[src/rtl/fir_ctrl_pkg.sv]
// Shared definitions for the FIR coefficient controller.
//   - Default tap count and coefficient width.
//   - Controller state encoding.
//   - Flush-counter width, sized so the counter can hold TAPS+1.
package fir_ctrl_pkg;

  localparam int TAPS_DEF   = 16;
  localparam int COEF_W_DEF = 8;

  // The flush counter must reach TAPS (delay stages) and then step once more
  // for the output register, so it needs room for TAPS+1.
  function automatic int flush_cnt_width(input int taps);
    return $clog2(taps + 1);
  endfunction

  localparam int CNT_W_DEF = $clog2(TAPS_DEF + 1);

  typedef enum logic [1:0] {
    ST_FLUSH = 2'd0,
    ST_RUN   = 2'd1,
    ST_PEND  = 2'd2
  } state_t;

endpackage

[src/rtl/fir_coef_bank.sv]
// Shadow/active coefficient register pair.
//   clk, rst   : clock and synchronous active-high reset (both banks clear)
//   wr_en      : write shadow[wr_addr] = wr_data this edge
//   wr_addr    : tap index
//   wr_data    : coefficient value
//   swap       : copy the whole shadow bank into the active bank this edge
//   coef_flat  : active bank, tap k at bits [k*COEF_W +: COEF_W]
module fir_coef_bank #(
  parameter int TAPS   = 16,
  parameter int COEF_W = 8,
  parameter int ADDR_W = 4
) (
  input  logic                   clk,
  input  logic                   rst,
  input  logic                   wr_en,
  input  logic [ADDR_W-1:0]      wr_addr,
  input  logic [COEF_W-1:0]      wr_data,
  input  logic                   swap,
  output logic [TAPS*COEF_W-1:0] coef_flat
);

  logic [COEF_W-1:0] shadow [TAPS];
  logic [COEF_W-1:0] active [TAPS];

  // The swap reads the shadow value from before this edge; the controller
  // never writes and swaps on the same edge, so there is no ordering hazard.
  always_ff @(posedge clk) begin
    if (rst) begin
      for (int k = 0; k < TAPS; k++) begin
        shadow[k] <= '0;
        active[k] <= '0;
      end
    end else begin
      if (wr_en) begin
        shadow[wr_addr] <= wr_data;
      end
      if (swap) begin
        for (int k = 0; k < TAPS; k++) begin
          active[k] <= shadow[k];
        end
      end
    end
  end

  always_comb begin
    coef_flat = '0;
    for (int k = 0; k < TAPS; k++) begin
      coef_flat[k*COEF_W +: COEF_W] = active[k];
    end
  end

endmodule

[src/rtl/fir_coef_ctrl.sv]
// Coefficient configuration and sequencing controller for a TAPS-tap FIR.
// Host writes go into a shadow bank; a commit swaps it into the active bank at
// the next sample boundary, then out_valid is held low until the delay line
// and output register have refilled under the new coefficients.
//   clk, rst    : clock, synchronous active-high reset
//   cfg_valid   : host presents a write beat
//   cfg_ready   : controller can accept a beat (low only while a commit pends)
//   cfg_addr    : tap index
//   cfg_data    : coefficient value
//   cfg_last    : beat also commits the shadow bank (data written first)
//   sample_en   : FIR shifts a new sample this cycle
//   coef_flat   : active bank, tap k at bits [k*COEF_W +: COEF_W]
//   out_valid   : FIR output reflects only the active bank
//   commit_done : one-cycle pulse on the cycle after the bank swap
//   busy        : high while pending or flushing
//   state       : controller state, for observation
//   flush_cnt   : samples seen since the last swap/reset, for observation
//
// Handshake: a beat transfers on the rising edge where cfg_valid && cfg_ready.
// cfg_ready is decoded from registered state only and never looks at
// cfg_valid, so the host may hold cfg_valid and wait.
module fir_coef_ctrl
  import fir_ctrl_pkg::*;
#(
  parameter int TAPS   = TAPS_DEF,
  parameter int COEF_W = COEF_W_DEF,
  parameter int ADDR_W = $clog2(TAPS)
) (
  input  logic                              clk,
  input  logic                              rst,
  input  logic                              cfg_valid,
  output logic                              cfg_ready,
  input  logic [ADDR_W-1:0]                 cfg_addr,
  input  logic [COEF_W-1:0]                 cfg_data,
  input  logic                              cfg_last,
  input  logic                              sample_en,
  output logic [TAPS*COEF_W-1:0]            coef_flat,
  output logic                              out_valid,
  output logic                              commit_done,
  output logic                              busy,
  output state_t                            state,
  output logic [flush_cnt_width(TAPS)-1:0]  flush_cnt
);

  localparam int CNT_W = flush_cnt_width(TAPS);
  localparam logic [CNT_W-1:0] CNT_LAST = CNT_W'(TAPS);
  localparam logic [CNT_W-1:0] CNT_MAX  = '1;

  logic xfer;
  logic commit;
  logic swap;

  assign cfg_ready = (state != ST_PEND);
  assign out_valid = (state == ST_RUN);
  assign busy      = (state != ST_RUN);

  assign xfer   = cfg_valid && cfg_ready;
  assign commit = xfer && cfg_last;
  assign swap   = (state == ST_PEND) && sample_en;

  always_ff @(posedge clk) begin
    if (rst) begin
      state       <= ST_FLUSH;
      flush_cnt   <= '0;
      commit_done <= 1'b0;
    end else begin
      commit_done <= 1'b0;
      case (state)
        ST_RUN: begin
          if (commit) state <= ST_PEND;
        end
        ST_FLUSH: begin
          // A new commit abandons the refill; the count restarts at the swap.
          if (commit) begin
            state <= ST_PEND;
          end else if (sample_en) begin
            // Reaching TAPS means the delay line is full; this pulse also
            // loads the output register, so the output is now clean.
            if (flush_cnt == CNT_LAST) state <= ST_RUN;
            if (flush_cnt != CNT_MAX) flush_cnt <= flush_cnt + 1'b1;
          end
        end
        ST_PEND: begin
          if (sample_en) begin
            state       <= ST_FLUSH;
            flush_cnt   <= '0;
            commit_done <= 1'b1;
          end
        end
        default: state <= ST_FLUSH;
      endcase
    end
  end

  fir_coef_bank #(
    .TAPS   (TAPS),
    .COEF_W (COEF_W),
    .ADDR_W (ADDR_W)
  ) u_bank (
    .clk       (clk),
    .rst       (rst),
    .wr_en     (xfer),
    .wr_addr   (cfg_addr),
    .wr_data   (cfg_data),
    .swap      (swap),
    .coef_flat (coef_flat)
  );

endmodule

[config.mk]
export PLATFORM = ihp-sg13g2
export DESIGN_NAME = fir_coef_ctrl
export DESIGN_NICKNAME = d
export VERILOG_FILES = /design/src/rtl/fir_ctrl_pkg.sv /design/src/rtl/fir_coef_bank.sv /design/src/rtl/fir_coef_ctrl.sv
export SDC_FILE = /design/constraint.sdc
export NUM_CORES = 1
export LEC_CHECK = 0
export ABC_CLOCK_PERIOD_IN_PS = 2950
export BUFFER_PORTS_ARGS = -buffer_cell sg13g2_buf_2
export CORE_UTILIZATION = 57
export DETAILED_ROUTE_END_ITERATION = 8
export PLACE_DENSITY_LB_ADDON = 0.1
export SLEW_MARGIN = 5
export SYNTH_ARGS = -nofsm -noshare
export SYNTH_HDL_FRONTEND = slang
export SYNTH_SLANG_ARGS = --single-unit
[constraint.sdc]
create_clock -name clk -period 2.95 [get_ports clk]
set_clock_uncertainty 0.15 [all_clocks]
set_input_delay 0.1475 -clock clk [delete_from_list [all_inputs] [get_ports clk]]
set_output_delay 0.1475 -clock clk [all_outputs]
set_load 0.02 [all_outputs]
# After elaboration in Yosys (flattened, before gate mapping)
# Memory sizes are Yosys's and may differ from the RTL's.
# Index checks and enable logic that the tools add are counted.
# op_classes
mux	39
n_reduce_logical	9
addsub	1
n_lt_le_gt_ge	0
bitwise_logic	17
shifts	0
n_eq_ne	13
div	0
mul	0
# op_table
cell	n
two-way mux 8 bit	17
two-way mux 5 bit	4
OR 1 bit	16
two-way mux 1 bit	10
two-way mux 2 bit	5
inequality test 2 bit, second input constant	5
one-hot mux 5 bit (2 select lines)	1
OR reduction 8 bit	1
inequality test 3 bit, second input constant	2
one-hot mux 2 bit (3 select lines)	1
adder 5 x 1 -> 5 bit, second input constant	1
== test 5 bit, second input constant	1
inequality test 5 bit, second input constant	1
AND reduction 5 bit	1
two-way mux 4 bit	1
inequality test 2 x 1 -> 1 bit, second input constant	2
AND reduction 4 bit	1
logical AND 1 bit	3
== test 2 x 1 -> 1 bit, second input constant	1
== test 2 bit, second input constant	1
logical NOT 2 bit	1
nonzero test 2 bit	1
OR reduction 2 bit	1
NOT 1 bit	1
# word_totals
reg_bits	8
inputBits	17
out_inout_bits	139
ram_bits	256
latchBits	0
elab_cells	84
mem_count	2
rom_bits	0
# memory_table
memory	words	word_bits	read_ports	rd_ports_with_merged_regs	wr	line	source
u_bank.active	16	8	16	0	16	fir_coef_bank.sv:23	logic [COEF_W-1:0] active [TAPS];
u_bank.shadow	16	8	16	0	16	fir_coef_bank.sv:22	logic [COEF_W-1:0] shadow [TAPS];

# Longest topological paths before layout
# Gate-level depths: netlist of the first run.
# depth
ltp_word	7
depth_mapped	9
depth_no_buf	5

# Hierarchy
# Synthesis of the first run repeated with hierarchy kept, for this count alone.
# hier_totals
cells_unflattened	1071
hier_area_um2	21282.8
# modules_own_cells
mod	instances	area_each_um2	seq_area_each_um2	cells_per_inst
fir_coef_bank	1	20451.9	12541.1	1017
fir_coef_ctrl	1	830.9	391.9	54

# Worst setup path after synthesis of the first run
# No wires, ideal clock.
# synth_timing
path_kind	reg2reg
start	reg state[1]
end	mem u_bank.shadow[12][0]
path_buffers	3
stages_incl_launch_ff	8
setup_slack_ns	1.637
period_less_slack_ns	1.313
setup_time_ns	0.122
arrival_time_ns	1.041
t_required_ns	2.678
cell_sequence	dfrbpq_1 > nor2b_2 > buf_8 > or4_1 > buf_2 > nor3_2 > buf_8 > mux2_1
# synth_lines
element	line	source
start: declaration	fir_coef_ctrl.sv:41	output state_t state,
start signal: assignment	fir_coef_ctrl.sv:63	state <= ST_FLUSH;
start signal: assignment	fir_coef_ctrl.sv:70	if (commit) state <= ST_PEND;
start signal: assignment	fir_coef_ctrl.sv:75	state <= ST_PEND;
end: declaration	fir_coef_bank.sv:22	

==> impl_metrics.py, run 1 <==
metrics = {
    "outcome": {
        "outcome": "complete, no violations",
    },
    "global_route": {
        "grt_pass1_wl_um": 58270,
        "grt-ovfl-total": 0,
        "grt_pass1_vias": 8600,
        "grt_max_degree": 9,
        "grt_use_total_pct": 9.418,
        "grt.metal3_usage_pct": 15.00,
        "top_usage_layer": "Metal2",
        "grt_use_metal2_pct": 23.49,
        "grt_antenna_before_repair": 0,
        "grt_use_metal4_pct": 0,
    },
    "hold_path": {
        "hold_path.class": "in2reg",
    },
    "synthesis": {
        "yosysMostFrequentCell": "dfrbpq_1",
        "synthesis.instances": 1077,
        "synth_area_per_cell_um2": 20.14,
        "yosysTopAreaCell": "dfrbpq_1",
        "ys_top_cells_by_area": "dfrbpq_1, mux2_1, nand2b_1, nor2b_1, o21ai_1",
        "ys_seq_elements": 264,
        "yosys_warnings": 1,
        "synth_area_um2": 21690,
        "synthFlopType": "dfrbpq_1",
        "synth_cell_types": 26,
        "synth_commonest_cells": "dfrbpq_1, nand2_1, nand2b_1",
        "synth_seq_area_share_pct": 59.62,
        "yosysTopAreaCellShare_pct": 59.62,
    },
    "clocking": {
        "clk_pin_slew_ns": 0.02,
        "post-cts-setup-buffer-count": 0,
        "clock_latency_ns": 0.30,
        "cts_sinks": 264,
        "cts_resized": 0,
        "h-tree-depth": 3,
        "cts-root-buf": "buf_8",
        "cts_tree": "done",
        "cts_buffers": 42,
        "cts_buffer_depth": 3,
    },
    "detailed_routing": {
        "viasPerCell": 5.112,
        "post_drt_wl_per_cell_um": 23.99,
        "num_vias": 8015,
        "remaining_drc_errors": 0,
        "ant_nets": 0,
        "wirelength_um": 37620,
        "drt_first_pass_iters": 4,
        "dr.first_iter.drc_count": 360,
    },
    "critical_path": {
        "crit_path_end_kind": "flip-flop",
        "cp.required_ns": 2.97,
        "path_class": "in2reg",
        "cp-start-kind": "input pin",
        "r2r_end": "u_bank.active[1][49]",
        "path_max_fanout": 8,
        "reg2reg_slack_ns": 1.14,
        "endpoint": "u_bank.active[1][49]",
        "crit_start": "rst",
        "r2r_start": "state[1]",
        "r2r_cells": 10,
        "cp.arrival_ns": 1.89,
    },
    "sta": {
        "finalHoldViolations": 0,
        "min_period_ns": 1.868,
        "setup_tns_ns": 0,
        "tightest_slew_ns": 0.4985,
        "drv_fanout": 0,
        "relSlewSlack_pct": 80.12,
        "fin_crit_sh_pct": 63.32,
        "fmaxAchievable_ghz": 0.5354,
        "drv_slew": 0,
        "setup_viol": 0,
        "rsz0062_at_grt": "no",
    },
    "final_layout": {
        "fillers": 1667,
        "area_growth_pct": 23.29,
        "fin_cells": 1568,
        "antenna_cells": 0,
        "drive_gt1_share_pct": 13.71,
        "layout.nets": 1580,
    },
    "power": {
        "leakagePower_uw": 0.8423,
        "ir_drop_v": 0.004377,
        "p_per_area_nw_per_um2": 312.5,
    },
    "floorplan": {
        "die_w_um": 230.1,
        "core-area_um2": 37480,
        "taps": 0,
        "dieArea_um2": 52940,
        "num_io_pins": 156,
        "die_h_um": 230.1,
        "row_count": 51,
        "start_util_pct": 57.88,
    },
    "place": {
        "place_congestion": 0.5267,
        "dpl.cell_count": 1506,
        "dpl.hpwl_um": 28360,
        "io_buffer_count": 155,
    },
    "flow_run": {
        "max-cap-violations": 0,
    },
}
## stage by stage
| step | cell area (um^2) | hold slack [ns] | total power, uW | setup WS (ns) | utilization (%) |
|---|---|---|---|---|---|
| floorplan | 23600 | 0.1103 | 5103 | 1.637 | - |
| global placement | 24510 | 0.1150 | 5148 | 1.250 | 65.39 |
| detailed placement | 24510 | 0.1193 | 5151 | 1.176 | 65.39 |
| CTS | 26750 | 0.01099 | 8391 | 1.123 | 71.37 |
| global route | 26750 | 0.04553 | 8545 | 1.003 | 71.37 |
| finish | 26750 | 0.03190 | 8359 | 1.082 | 71.37 |
## state kept, by name (all words and copies together), names as in the netlist
| signal | cells |
|---|---|
| flush_cnt | 5 |
| u_bank.active | 128 |
| commit_done | 1 |
| state | 2 |
| u_bank.shadow | 128 |
## final cells by class
class / instances / area, um^2 / share of cell area [%]
Clock buffer: 49 / 2027 / 7.577
Multi-Input combinational cell: 707 / 7417 / 27.73
Inverter: 8 / 48.99 / 0.1832
Tie cell: 264 / 1916 / 7.164
Sequential cell: 264 / 12930 / 48.35
Timing Repair Buffer: 276 / 2404 / 8.989
## logic make-up after synthesis
logic type	count (synthesis)	synth area share, %
AOI/OAI and AO/OA	138	5.804
muxes	128	10.71
other	1	0.03346
and+or+nand+nor	441	17.68
buffers and inverters	105	6.156
DFF	264	59.62
## critical path, cell delays in order
cell and delay [ns]:
dlygate4sd3_1 0.36, buf_2 0.09, buf_1 0.13, nor3_1 0.16
buf_1 0.20, buf_1 0.17, buf_1 0.15, buf_1 0.14
buf_1 0.18, nand2_1 0.10, o21ai_1 0.05
## routing by layer
layer	wire length (um)	vias up
Metal1	-	4444
Metal3	16760	68
Metal4	592	0
Metal2	20270	3503
Metal5	0	-
## cells in the final DEF, fill, tap and decap left out, drive strengths merged, types with 3 or more instances in the layout
cell type    netlist  layout
o21ai            132     132
nor3              11      11
nor2               7       7
nand2b           134     134
inv                8       8
a21oi              4       4
nor2b            133     133
dfrbpq           264     264
or4                3       3
tiehi              1     264
nand2            142     142
mux2             128     128
buf               97     312
and2               3       3
nor4               4       4
dlygate4sd3        0      13
## report_power, final
part	internal (uW)	switching, uW
Combinational	90.1	141
Sequential	4880	10.6
Clock	2180	1050
## what timing repair did
action | in CTS | in global routing
endpoints found under the hold margin | 17 | 0
hold buffers | 13 | 0
setup endpoints to repair | 0 | 0
## how the worst min path moves through the flow
stage | depth (start not counted) | startpoint | endpoint
global placement | 2 | u_bank.shadow[4][3] | u_bank.active[0][35]
CTS | 5 | sample_en | state[0]
detailed placement | 2 | u_bank.shadow[14][0] | u_bank.active[1][48]
floorplan | 2 | u_bank.shadow[0][0] | u_bank.active[0][0]
global route | 5 | sample_en | state[0]
finish | 5 | sample_en | state[0]
No activity file was read; power rests on OpenSTA's default activity.
==> run 2, diff against run 1 <==
--- a/config.mk
+++ b/config.mk
@@ -5,7 +5,8 @@
 export SDC_FILE = /design/constraint.sdc
 export NUM_CORES = 1
 export LEC_CHECK = 0
-export ABC_CLOCK_PERIOD_IN_PS = 2950
+export ABC_AREA = 1
+export ABC_CLOCK_PERIOD_IN_PS = 1960
 export BUFFER_PORTS_ARGS = -buffer_cell sg13g2_buf_2
 export CORE_UTILIZATION = 57
 export DETAILED_ROUTE_END_ITERATION = 8
==> constraint.sdc (replaced) <==
create_clock -name clk -period 1.96 [get_ports clk]
set_clock_uncertainty 0.15 [all_clocks]
set_input_delay 0.098 -clock clk [delete_from_list [all_inputs] [get_ports clk]]
set_output_delay 0.098 -clock clk [all_outputs]
set_load 0.02 [all_outputs]
==> run 2 against run 1 <==
Compared with the run above:
- total power increased by 51%
- synthesized area decreased by 1.9%
- sequential share of layout area increased by 0.82 points
- sequential power increased by 50%
- sequential cell count unchanged
- critical path type is now reg2reg
- largest power group unchanged
==> impl_metrics.py, run 2 <==
metrics = {
    "synthesis": {
        "ys_seq_elements": 264,
        "synth_area_um2": 21280,
        "synth_area_per_cell_um2": 17.37,
        "yosys_warnings": 1,
        "yosysMostFrequentCell": "nand3_1",
        "yosysTopAreaCellShare_pct": 60.78,
        "yosysTopAreaCell": "dfrbpq_1",
        "synth_cell_types": 24,
        "synth_commonest_cells": "nand3_1, nand2_1, dfrbpq_1",
        "ys_top_cells_by_area": "dfrbpq_1, nand3_1, nand2_1, o21ai_1, inv_1",
        "synthesis.instances": 1225,
        "synth_seq_area_share_pct": 60.78,
        "synthFlopType": "dfrbpq_1",
    },
    "sta": {
        "setup_viol": 0,
        "tightest_slew_ns": 0.3468,
        "relSlewSlack_pct": 86.17,
        "drv_slew": 0,
        "rsz0062_at_grt": "no",
        "min_period_ns": 1.734,
        "fmaxAchievable_ghz": 0.5768,
        "fin_crit_sh_pct": 88.46,
        "finalHoldViolations": 0,
        "setup_tns_ns": 0,
        "drv_fanout": 0,
    },
    "power": {
        "p_per_area_nw_per_um2": 479.1,
        "ir_drop_v": 0.02741,
        "leakagePower_uw": 0.7858,
    },
    "detailed_routing": {
        "post_drt_wl_per_cell_um": 23.11,
        "dr.first_iter.drc_count": 366,
        "num_vias": 9082,
        "viasPerCell": 5.241,
        "remaining_drc_errors": 0,
        "wl_metal4_um": 819,
        "ant_nets": 0,
        "wl_metal2_um": 22130,
        "wl_metal3_um": 17080,
        "drt_first_pass_iters": 4,
        "wirelength_um": 40040,
    },
    "global_route": {
        "grt_pass1_wl_um": 62880,
        "grt_antenna_before_repair": 0,
        "grt_pass1_vias": 9454,
        "grt-ovfl-total": 0,
        "grt_use_total_pct": 10.19,
        "grt_max_degree": 9,
    },
    "clocking": {
        "cts_sinks": 264,
        "cts_resized": 0,
        "clock_latency_ns": 0.30,
        "cts_buffer_depth": 3,
        "cts-root-buf": "buf_8",
        "cts_hold_buffers": 13,
        "clk_pin_slew_ns": 0.02,
        "cts_tree": "done",
        "h-tree-depth": 3,
        "cts_buffers": 42,
        "post-cts-setup-buffer-count": 0,
    },
    "place": {
        "place_congestion": 0.4856,
        "io_buffer_count": 155,
        "dpl.hpwl_um": 30240,
    },
    "critical_path": {
        "crit_path_end_kind": "flip-flop",
        "cp-start-kind": "flip-flop",
        "path_max_fanout": 8,
        "path_class": "reg2reg",
        "cp.arrival_ns": 1.77,
        "cp.required_ns": 1.99,
    },
    "floorplan": {
        "row_count": 50,
        "dieArea_um2": 52080,
        "core-area_um2": 36380,
        "taps": 0,
        "num_io_pins": 156,
        "die_h_um": 228.2,
        "start_util_pct": 58.49,
        "die_w_um": 228.2,
    },
    "final_layout": {
        "fillers": 1659,
        "top_regs": "u_bank.active (128), u_bank.shadow (128), flush_cnt (5)",
        "final_cell_mix": "nand3_1, nand2_1, dfrbpq_1, tiehi, buf_2",
        "drive_gt1_share_pct": 13.27,
        "mostFrequentLayoutCell": "nand3_1",
        "layout.nets": 1745,
        "antenna_cells": 0,
        "multiInputGateArea_um2": 6009,
        "post-route-util_pct": 72.29,
        "regArea_um2": 12930,
        "area_growth_pct": 23.60,
    },
    "outcome": {
        "outcome": "complete, no violations",
    },
    "flow_run": {
        "max-cap-violations": 0,
    },
    "hold_path": {
        "hold_path.class": "in2reg",
    },
}
==> run 2: changes by cell type after synthesis, sizes merged, moves of 3 or more <==
| cell | before | now |
|---|---|---|
| nor3 | 11 | 8 |
| buf | 97 | 102 |
| mux2 | 128 | 0 |
| inv | 8 | 144 |
| o21ai | 132 | 128 |
| nor2 | 7 | 11 |
| nand3 | 2 | 273 |
| nand2b | 134 | 2 |
| nand2 | 142 | 276 |
| nor2b | 133 | 7 |
| or4 | 3 | 0 |
| nor4 | 4 | 0 |
==> run 2: final timing paths <==
| path | cells after the start | to | startpoint | slack [ns] |
|---|---|---|---|---|
| max reg2reg | 9 | u_bank.shadow[14][6] | state[0] | 0.23 |
| min reg2reg | 2 | u_bank.active[0][39] | u_bank.active[0][39] | 0.14 |
| min | 4 | u_bank.shadow[13][7] | cfg_addr[3] | 0.008 |
| max | 9 | u_bank.shadow[14][6] | state[0] | 0.23 |
==> run 2: final cells by class <==
type | instances | share of cell area, %
inverters | 144 | 3.015
multi-input cells | 714 | 22.85
flip-flops and latches | 264 | 49.18
repair buffers | 298 | 9.969
tie cells | 264 | 7.285
clock buffers | 49 | 7.706
==> run 2: per-stage QoR <==
stage | cells | hold slack, ns | cell area [um^2] | setup slack, ns | total power, uW
after floorplan | 1488 | 0.09339 | 23190 | 0.6316 | 7695
after global placement | 1671 | 0.1223 | 24060 | 0.2825 | 7747
after detailed placement | 1671 | 0.1295 | 24060 | 0.2013 | 7751
after CTS | 1733 | 0.0008781 | 26300 | 0.1990 | 12620
after global routing | 1733 | 0.01383 | 26300 | 0.01540 | 12860
final | 1733 | 0.007861 | 26300 | 0.2262 | 12600
==> run 2: cell families after synthesis <==
logic type	share of synthesized area, %
AO/OA/AOI/OAI	5.671
buffers and inverters	10.94
flip-flops	60.78
other	0.03411
AND/OR/NAND/NOR	22.57
==> run 2: power by group <==
| group | internal [uW] | switching [uW] | total (uW) |
|---|---|---|---|
| sequential | 7350 | 17.3 | 7370 |
| clock | 3290 | 1590 | 4880 |
| combinational | 91.4 | 260 | 352 |
| total | 10700 | 1870 | 12600 |
==> run 2: critical path: stages, from the launching register on <==
cell and delay (ns):
dfrbpq_1 0.21, inv_2 0.06, nand2_2 0.07, nand3_1 0.25
nor2b_2 0.25, buf_2 0.15, and2_2 0.14, buf_1 0.16
nand3_1 0.12, nand2_1 0.06
==> run 2: metal layers <==
layer	vias to the layer above	part of all wire, %	global-route usage [%]
Metal4	2	2.0	0.03359
Metal1	4910	-	-
Metal5	-	0.030	0
Metal2	4020	55	26.25
Metal3	150	43	15.54
==> run 3, diff against run 2 <==
--- a/config.mk
+++ b/config.mk
@@ -8,6 +8,7 @@
 export ABC_AREA = 1
 export ABC_CLOCK_PERIOD_IN_PS = 1960
 export BUFFER_PORTS_ARGS = -buffer_cell sg13g2_buf_2
+export CORE_ASPECT_RATIO = 0.75
 export CORE_UTILIZATION = 57
 export DETAILED_ROUTE_END_ITERATION = 8
 export PLACE_DENSITY_LB_ADDON = 0.1
==> run 3 against run 2 <==
Compared with the run above:
- critical path depth up 1
- via count is 0.20% higher
- sequential share of layout area down 0.12 points
- total power is 0.13% higher
- final cell count up 0.29%
- maximum frequency shrank 2.5%
- hold slack better by 0.068 ns
- utilization increased by 0.53 points
- first-iteration DRC count rose by 5.5%
- clock power barely moved
==> impl_metrics.py, run 3 (same netlist as run 2, synthesis figures left out) <==
metrics = {
    "place": {
        "dpl_worst_slack_ns": 0.2501,
        "place_congestion": 0.5147,
        "io_buffer_count": 155,
        "dpl.cell_count": 1672,
        "postPlaceCellArea_um2": 24060,
        "dpl.hpwl_um": 31000,
    },
    "final_layout": {
        "layout.nets": 1750,
        "area_growth_pct": 23.90,
        "regArea_um2": 12930,
        "mostFrequentLayoutCell": "nand3_1",
        "multiInputGateArea_um2": 6009,
        "fillers": 1670,
        "fin_cells": 1738,
        "drive_gt1_share_pct": 13.41,
        "fin_area_um2": 26360,
        "final_cell_mix": "nand3_1, nand2_1, dfrbpq_1, tiehi, buf_2",
        "antenna_cells": 0,
        "top_regs": "u_bank.active (128), u_bank.shadow (128), flush_cnt (5)",
    },
    "global_route": {
        "grt_pass1_wl_um": 64480,
        "grt_antenna_before_repair": 0,
        "grt_use_total_pct": 10.24,
        "grt-ovfl-total": 0,
        "grt_pass1_vias": 9520,
        "grt_max_degree": 9,
    },
    "sta": {
        "min_period_ns": 1.778,
        "relSlewSlack_pct": 79.99,
        "drv_slew": 0,
        "fin_ws_ns": 0.1823,
        "setup_viol": 0,
        "finalHoldViolations": 0,
        "fin_crit_sh_pct": 90.70,
        "rsz0062_at_grt": "no",
        "fmaxAchievable_ghz": 0.5625,
        "hold_slack_ns": 0.07607,
        "drv_fanout": 0,
        "setup_tns_ns": 0,
        "tightest_slew_ns": 0.5018,
    },
    "power": {
        "power.share.clock_pct": 38.7,
        "combPwrFrac_pct": 2.9,
        "sequentialPowerShare_pct": 58.4,
        "p_int_uw": 10730,
        "power.switching_uw": 1885,
        "ir_drop_v": 0.01317,
        "p_per_area_nw_per_um2": 478.6,
        "p_sw_share_pct": 14.94,
        "leakagePower_uw": 0.7648,
    },
    "clocking": {
        "cts_sinks": 264,
        "cts-root-buf": "buf_8",
        "clock_latency_ns": 0.31,
        "clk_pin_slew_ns": 0.03,
        "cts_buffers": 42,
        "cts_resized": 0,
        "h-tree-depth": 3,
        "post-cts-setup-buffer-count": 0,
        "cts_tree": "done",
        "cts_buffer_depth": 3,
    },
    "critical_path": {
        "crit_chain": "dlygate4sd3_1 > buf_2 > inv_2 > buf_1 > buf_1 > buf_1 > buf_1 > buf_1 > nand3_1 > nand2_1",
        "cp.arrival_ns": 1.81,
        "cpMostUsedCell": "buf_1",
        "cp_num_buf_inv": 8,
        "path_max_fanout": 8,
        "cp_top_family": "buffers and inverters",
        "max_stage_delay_ns": 0.36,
        "crit_path_end_kind": "flip-flop",
        "path_class": "in2reg",
        "critPathSlowestCell": "dlygate4sd3_1",
        "cp.required_ns": 1.99,
        "cp-start-kind": "input pin",
    },
    "outcome": {
        "outcome": "complete, no violations",
    },
    "floorplan": {
        "core-area_um2": 36200,
        "die_h_um": 202.3,
        "taps": 0,
        "num_io_pins": 156,
        "start_util_pct": 58.78,
        "die_w_um": 258.1,
        "dieArea_um2": 52220,
        "row_count": 43,
    },
    "flow_run": {
        "max-cap-violations": 0,
    },
    "detailed_routing": {
        "ant_nets": 0,
        "drt_first_pass_iters": 6,
        "remaining_drc_errors": 0,
        "post_drt_wl_per_cell_um": 23.59,
        "num_vias": 9100,
        "viasPerCell": 5.236,
        "dr.first_iter.drc_count": 386,
        "wirelength_um": 41000,
    },
    "hold_path": {
        "hold_path.class": "in2reg",
    },
}
[run 3: power by group through the flow]
stage	sequential, uW	combinational [uW]	clock [uW]
4_1_cts	7370	351	4910
2_1_floorplan	7430	270	0
6_report	7370	362	4890
3_5_place_dp	7430	328	0
3_3_place_gp	7430	323	0
5_1_grt	7370	407	5110
[run 3: stage by stage]
step	utilization [%]	power, uW
finish	72.82	12620
floorplan	-	7695
global route	72.82	12880
global placement	66.46	7750
CTS	72.82	12630
detailed placement	66.46	7755
[run 3: metal layers]
layer	routed length [um]	vias to the layer above	GRT usage (%)
Metal1	-	4923	-
Metal2	21910	4026	24.99
Metal3	18210	151	16.64
Metal4	879	0	0.04863
Metal5	0	-	0
[run 3: path summary, 6_finish.rpt]
path                       startpoint                    to  slack (ns)  cells after the start
hold reg to reg   u_bank.active[0][9]   u_bank.active[0][9]        0.13                      2
setup reg to reg             state[0]  u_bank.active[1][58]        0.26                     10
hold / removal              cfg_valid          flush_cnt[3]        0.08                      6
setup / recovery                  rst  u_bank.shadow[14][6]        0.18                     10
[run 3: layout make-up]
type	instances	area share, %
sequential	264	49.06
multi-input combinational	714	22.79
timing repair buffer	303	10.19
clock buffer	49	7.688
tie	264	7.268
inverter	144	3.008
[run 3: worst reg2reg max path: cells and delay by family, from the launching register on]
kind,cells,stage delay (ns)
flops,1,0.21
simple gates,4,0.50
buf+inv,5,0.65
compound gates,1,0.06
[run 3: timing repair]
action | CTS | global route
endpoints found under the setup margin | 0 | 0
hold buffers | 17 | 0
hold endpoints to repair | 31 | 0
